<file path="config.mk">
export PLATFORM = asap7
export DESIGN_NAME = rr_burst_arbiter
export DESIGN_NICKNAME = d
export VERILOG_FILES = /design/src/rtl/rr_burst_arbiter.sv
export SDC_FILE = /design/constraint.sdc
export NUM_CORES = 1
export LEC_CHECK = 0
export ABC_AREA = 1
export BUFFER_PORTS_ARGS = -buffer_cell BUFx2_ASAP7_75t_R
export CAP_MARGIN = 20
export CORE_MARGIN = 3
export CORE_UTILIZATION = 35
export CORNER = TC
export CTS_CLUSTER_SIZE = 20
export DETAILED_ROUTE_END_ITERATION = 10
export GPL_TIMING_DRIVEN = 0
export PLACE_DENSITY = 0.74
export SLEW_MARGIN = 20
export SYNTH_ARGS = -nofsm -noshare
export SYNTH_HDL_FRONTEND = slang
export SYNTH_SLANG_ARGS = --single-unit
</file>
<file path="constraint.sdc">
# times in ps, capacitances in fF
create_clock -name clk -period 250 [get_ports clk]
set_clock_uncertainty 20 [all_clocks]
set_input_delay 50 -clock clk [delete_from_list [all_inputs] [get_ports clk]]
set_output_delay 50 -clock clk [all_outputs]
set_load 2 [all_outputs]
</file>
<file path="src/rtl/rr_burst_arbiter.sv">
// Round-robin arbiter that holds a grant for a whole valid/ready burst, with a beat watchdog.
// One IDLE cycle per burst for arbitration; downstream ready passes combinationally to the owner only.
module rr_burst_arbiter #(
    parameter  int N         = 4,
    parameter  int DW        = 32,
    parameter  int MAX_BEATS = 16,
    localparam int IW        = (N > 1) ? $clog2(N) : 1,
    localparam int CW        = $clog2(MAX_BEATS + 1)
) (
    input  logic            clk,
    input  logic            rst_n,
    input  logic [N-1:0]    req_valid_i,
    input  logic [N*DW-1:0] req_data_i,
    input  logic [N-1:0]    req_last_i,
    output logic [N-1:0]    req_ready_o,
    output logic            out_valid_o,
    output logic [DW-1:0]   out_data_o,
    output logic            out_last_o,
    input  logic            out_ready_i,
    output logic [IW-1:0]   grant_idx_o,
    output logic            grant_valid_o,
    output logic            err_timeout_o
);

    typedef enum logic {IDLE, BUSY} state_t;

    localparam logic [IW:0] NW = (IW + 1)'(N);

    state_t        state_q, state_d;
    logic [IW-1:0] ptr_q, ptr_d;
    logic [IW-1:0] grant_q, grant_d;
    logic [CW-1:0] beat_cnt_q, beat_cnt_d;
    logic          err_q, err_d;

    logic [IW:0]   cand;
    logic [IW-1:0] pick_idx;
    logic          pick_vld;
    logic          own_valid;
    logic          own_last;
    logic [DW-1:0] own_data;
    logic          force_last;

    // Rotating priority search starting at ptr_q, wrapping modulo N.
    always_comb begin
        cand     = '0;
        pick_idx = '0;
        pick_vld = 1'b0;
        for (int k = 0; k < N; k++) begin
            cand = {1'b0, ptr_q} + (IW + 1)'(k);
            if (cand >= NW) begin
                cand = cand - NW;
            end
            if (!pick_vld && req_valid_i[cand[IW-1:0]]) begin
                pick_vld = 1'b1;
                pick_idx = cand[IW-1:0];
            end
        end
    end

    always_comb begin
        own_valid = 1'b0;
        own_last  = 1'b0;
        own_data  = '0;
        for (int i = 0; i < N; i++) begin
            if (grant_q == IW'(i)) begin
                own_valid = req_valid_i[i];
                own_last  = req_last_i[i];
                own_data  = req_data_i[i*DW +: DW];
            end
        end
    end

    assign force_last = (beat_cnt_q == CW'(MAX_BEATS - 1));

    always_comb begin
        state_d     = state_q;
        ptr_d       = ptr_q;
        grant_d     = grant_q;
        beat_cnt_d  = beat_cnt_q;
        err_d       = 1'b0;
        req_ready_o = '0;
        out_valid_o = 1'b0;
        out_data_o  = '0;
        out_last_o  = 1'b0;
        case (state_q)
            IDLE: begin
                if (pick_vld) begin
                    grant_d    = pick_idx;
                    beat_cnt_d = '0;
                    state_d    = BUSY;
                end
            end
            BUSY: begin
                out_valid_o = own_valid;
                out_data_o  = own_data;
                out_last_o  = (own_last | force_last) & own_valid;
                for (int i = 0; i < N; i++) begin
                    req_ready_o[i] = (grant_q == IW'(i)) & out_ready_i;
                end
                if (out_valid_o && out_ready_i) begin
                    beat_cnt_d = beat_cnt_q + CW'(1);
                    if (out_last_o) begin
                        state_d    = IDLE;
                        beat_cnt_d = '0;
                        ptr_d      = (grant_q == IW'(N - 1)) ? '0 : grant_q + IW'(1);
                        // Flag only releases the watchdog caused, not a genuine last on the final beat.
                        err_d      = force_last & ~own_last;
                    end
                end
            end
            default: state_d = IDLE;
        endcase
    end

    always_ff @(posedge clk) begin
        if (!rst_n) begin
            state_q    <= IDLE;
            ptr_q      <= '0;
            grant_q    <= '0;
            beat_cnt_q <= '0;
            err_q      <= 1'b0;
        end else begin
            state_q    <= state_d;
            ptr_q      <= ptr_d;
            grant_q    <= grant_d;
            beat_cnt_q <= beat_cnt_d;
            err_q      <= err_d;
        end
    end

    assign grant_idx_o   = grant_q;
    assign grant_valid_o = (state_q == BUSY);
    assign err_timeout_o = err_q;

endmodule
</file>
* After elaboration in Yosys (flattened, before gate mapping)
Cells that the tools add are included.
W data, S select, Z words.
** Storage, ports and cells
- Input bits :: 139
- Output and inout port bits :: 42
- Register bits :: 11
- Word-level logic and storage cells :: 94
** Cells by class
- Bitwise gates (word level) :: 9
- Add/sub/neg operators :: 9
- Reduce and logical (&&, ||, !) cells :: 12
- Multiplexer cells :: 45
- $lt $le $gt $ge :: 8
- Equal/unequal tests :: 6
** Operator list (number)
- $mux W32 :: 5
- $mux W1 :: 21
- $mux W2 :: 9
- $mux W5 :: 3
- $lt A2 B3 Y1 const B :: 4
- $pmux W5 S2 :: 1
- $ge A3 B3 Y1 const B :: 3
- $bmux W1 S2 :: 4
- $sub A2 B1 Y2 const B :: 4
- $add A2 B2 Y3 const B :: 2
- $and A1 B1 Y1 :: 6
- $add A5 B1 Y5 const B :: 1
- $eq A5 B4 Y1 const B :: 1
- $eq A2 B2 Y1 const B :: 2
- $logic_and A1 B1 Y1 :: 4
- $mux W4 :: 1
- $reduce_and A2 Y1 :: 2
- $reduce_and A4 Y1 :: 1
- $add A2 B1 Y3 const B :: 1
- $ge A2 B3 Y1 const B :: 1
- $logic_not A1 Y1 :: 3
- $reduce_and A3 Y1 :: 1
- $add A2 B1 Y2 const B :: 1
- $eq A2 B1 Y1 const B :: 1
- other kinds (6) :: 7

* Longest topological paths before layout
- Word-level depth :: 16
- Gate-level depth with buffers :: 9
- Mapped depth without buffers :: 9

* Worst setup path after synthesis
OpenSTA, ideal clock, no wires.
- Path kind :: register to register
- From :: register ptr_q[0]
- To :: register beat_cnt_q[1]
- Stages on the path, launching flop included :: 10
- Period minus slack after synthesis :: 285.3 ps
- Slack :: -35.3 ps
- Buffers on the path :: 1
- Arrival time :: 244.7 ps
- Path through :: DFFHQNx1 > BUFx12f > NAND2x2 > OAI21x1 > NOR2x2 > AOI21x1 > INVx4 > OAI21x1 > OR2x2 > AOI21x1
** On the way
- Cells in the longest elaborated chain, start to end :: 16
- Elaborated cells on any way between the ends :: 35
- Those cells by class :: 7 x add/sub; 4 x order compare; 1 x eq/ne; 16 x mux; 7 x reduce/logical
** RTL lines
- from (decl) :: RTL line 30 : logic [IW-1:0] ptr_q, ptr_d;
- from (signal assigned) :: RTL line 124 : ptr_q <= ptr_d;
- parallel branches: the longest is 13 deep, another holds $add A2 B1 Y3
- $mux W1 * :: RTL line 53 : if (!pick_vld && req_valid_i[cand[IW-1:0]]) begin
- $ne A2 B2 Y1 (no line) *
- $reduce_and A2 Y1 (no line) *
- to (signal assigned) :: RTL line 126 : beat_cnt_q <= beat_cnt_d;
- to (decl) :: RTL line 32 : logic [CW-1:0] beat_cnt_q, beat_cnt_d;
Mark *: on every way between the ends. The select of a mux whose other input is x is not followed.
A chain may end at the register's enable or synchronous reset.

* Worst setup path after layout
- From :: register grant_q[0], in the netlist grant_idx_o[0]
- To :: output port out_data_o[20]
** On the way
- Cells in the longest elaborated chain, start to end :: 6
- Elaborated cells on any way between the ends :: 9
- Those cells by class :: 3 x eq/ne; 5 x mux; 1 x reduce/logical
** RTL lines
- from (decl) :: RTL line 31 : logic [IW-1:0] grant_q, grant_d;
- from (signal assigned) :: RTL line 125 : grant_q <= grant_d;
- $logic_not A2 Y1 :: RTL line 65 : if (grant_q == IW'(i)) begin
- $mux W32 (3 in series) :: RTL line 65
- $mux W32 * :: RTL line 65
- $mux W32 * :: RTL line 85 : case (state_q)
- to (decl) :: RTL line 17 : output logic [DW-1:0] out_data_o,
Every way passes the cells marked *; elsewhere a longest branch is shown, timed or not.

==> summary.md <==
| Metric | Value |
|---|---|
| Commonest non-fill, non-tap cell in the layout | `BUFx2` |
| GRT Util Overall | `7.421%` |
| Hold Vio Cnt, Final | `0` |
| Initial DRC count | `between 50 and 60` |
| Die height | `~15 um` |
| Failing checks | `negative setup slack` |
| I/O Pins | `181` |
| CP Capture Type | `primary output` |
| Row cnt | `32` |
| Post-synth ARST share | `0%` |
| Peak VDD IR | `between 2 and 2.5 mV` |
| Max-cap violations | `0` |
| Final Core Density | `between 60% and 70%` |
| Mapped Avg Cell Area | `between 0.1 and 0.15 sq um` |
| Syn Nets | `just under 400` |
| RSZ-0062 raised after global routing | `yes` |
| H-tree lvl count | `1` |
| DR WL M3 | `roughly 530 um` |
| Skew-Pair Late Insertion Delay | `between 30 and 40 ps` |
| Initial Util | `a little under two fifths` |
| Fill count | `between 400 and 500` |
| Drt pass-1 iters | `4` |
| M4 routed WL | `257 um` |
| Die X | `15.03 um` |
| Gate Count Post-Synth | `250` |
| Register area share after synthesis | `about 11%` |
| Vias in the first global route | `~3.4k` |
| Flops & latches, synth | `11` |
| Min Tclk post-route | `323.7 ps` |
| Fin worst setup slack | `-73.72 ps` |
| First-pass GRT wire length | `around 2.1 mm` |
| CTS sink count | `11` |
| Inserted Clock Buffers | `3` |
| CTS tree | `built` |
| Setup-failing EPs final | `49` |
| Pre-CTS setup slack | `-44.43 ps` |
| Clock Tree Buf Depth | `2` |
| M2 WL | `roughly 480 um` |
| Vias | `about 3.5k` |
| Critical Path Start Type | `register` |
| Synthesized cell area | `28.52 sq um` |
| Crit-path max FO | `10` |
| Primary FF master, synth | `DFFHQNx1` |
| Hold-fix buffers, CTS | `0` |
| DRC viols | `0` |
| Largest net degree at the start of global routing | `11` |
| Leakage power | `55.20 nW` |
| Fin. max-slew vios | `0` |
| CTS clk-pin slew, worst paths | `21 ps` |
| Share of cells above drive strength 1 | `a little under three quarters` |
| Clk root buf | `BUFx2` |
| Port bufs | `180` |
| Power density cells | `approximately 8600 nW/um^2` |
| Core area | `approximately 77 sq um` |
| Avg WL per Cell | `about 2.8 um` |
| Area grow syn2layout | `85.94%` |
| Max frequency | `about 3000 MHz` |
| Outcome | `finished with violations` |
| Routed vias/inst | `6.591` |
| Setup CP Type | `register to primary output` |
| Slew of the pin with the lowest slew margin | `91.78 ps` |
| Most frequent cells in the layout | `BUFx2 (149), BUFx6f (61), AO22x1 (44), OA21x2 (35), BUFx3 (28)` |
| Nets | `between 600 and 700` |
| Share of the clock period used by the worst path | `129.5%` |
| Diode count | `0` |
| Final WL | `1.482 mm` |
| GP Congestion | `roughly 0.54` |
| Critical Path AT | `around 250 ps` |
| Antenna Nets Post-Route | `0` |
| Die footprint | `about 230 sq um` |
| GR Overflow Total | `0` |
| Hold Path Class | `primary input to register` |
| Synth warn | `1` |
| Post-synthesis cell type count | `26` |
| Data required time at the worst endpoint | `180 ps` |
| Worst slew margin | `71.32%` |
| Detailed Place HPWL | `1.243 mm` |
path summary, 6_finish.rpt:
path | from | end | slack [ps] | cells past startpoint
worst max-delay path | grant_idx_o[0] | out_data_o[20] | -74 | 7
worst min-delay path | rst_n | beat_cnt_q[3] | 12 | 3
worst max register to register | grant_idx_o[0] | beat_cnt_q[2] | -47 | 10
worst min register to register | beat_cnt_q[4] | beat_cnt_q[4] | 42 | 1
per-stage QoR:
| stage | total power, W | hold WS, ps | cells | cell area [sq um] | setup TNS, ps |
|---|---|---|---|---|---|
| 5_1_grt | 0.0004728 | 10.57 | 535 | 53.03 | -3214 |
| 4_1_cts | 0.0004461 | 11.08 | 531 | 52.30 | -2805 |
| 6_report | 0.0004557 | 11.89 | 535 | 53.03 | -2840 |
| 3_5_place_dp | 0.0003279 | 43.52 | 494 | 44.50 | -1481 |
| 2_1_floorplan | 0.0002429 | 30.87 | 250 | 29.51 | -345.2 |
| 3_3_place_gp | 0.0003254 | 42.53 | 494 | 44.50 | -1403 |
registers in the layout, indices dropped and copies added (netlist names):
register       flops
beat_cnt_q         5
err_timeout_o      1
grant_idx_o        2
grant_valid_o      1
ptr_q              2
kinds of logic after synthesis:
| group | after synthesis | synth area share [%] |
|---|---|---|
| AOI/OAI and AO/OA | 141 | 58.74 |
| and+or+nand+nor | 50 | 18.25 |
| buffers and inverters | 46 | 10.63 |
| DFF | 11 | 11.25 |
| xor gates and xnor gates | 2 | 1.125 |
where the power goes:
part | switching (W) | total [W] | internal (W)
sequential | 0.00000207 | 0.0000586 | 0.0000565
combinational | 0.000157 | 0.000364 | 0.000207
clock | 0.0000173 | 0.0000335 | 0.0000162
cell usage after synthesis, types with 3 or more instances:
master | n | area [sq um]
NOR2x2 | 3 | 0.4374
INVx1 | 22 | 0.9623
DFFHQNx1 | 11 | 3.208
NAND3x1 | 5 | 0.8019
OAI21x1 | 16 | 1.866
NOR2x1 | 9 | 0.7873
AND2x2 | 7 | 0.6124
NOR3x1 | 3 | 0.4811
NAND2x1 | 18 | 1.575
AO22x1 | 64 | 8.398
BUFx2 | 16 | 1.166
OA21x2 | 35 | 3.572
AO21x1 | 5 | 0.4374
AOI21x1 | 20 | 2.333
critical path: stages, from the launching register on:
cell and delay, ps:
DFFHQNx1 55, BUFx6f 28, INVx4 11, NOR2x2 19, BUFx6f 25, AO22x1 28
OA21x2 26, BUFx6f 18
final cells by class:
cell class	instances	area, sq um	share of cell area [%]
buffer	19	2.522	4.757
tap	64	1.866	3.519
sequential	11	3.208	6.049
clock buffer	4	0.2916	0.5499
multi-input combinational	194	23.88	45.04
timing repair buffer	217	19.73	37.20
inverter	26	1.531	2.887
repair_timing:
| item | CTS | global route |
|---|---|---|
| setup endpoints to repair | 49 | 50 |
| cloned | 5 | 1 |
| resized for setup | 129 | 23 |
| pin swaps | 54 | 21 |
| setup buffers | 28 | 5 |
metal layers:
layer	vias to the layer above	global-route usage, %	part of all wire, %
M1	1363	-	-
M2	1752	14.06	32
M3	313	11.47	36
M4	98	5.587	17
M5	0	6.147	14
M6	0	0	0
M7	-	0	0
Note: power is estimated with default switching activity, not from simulation.
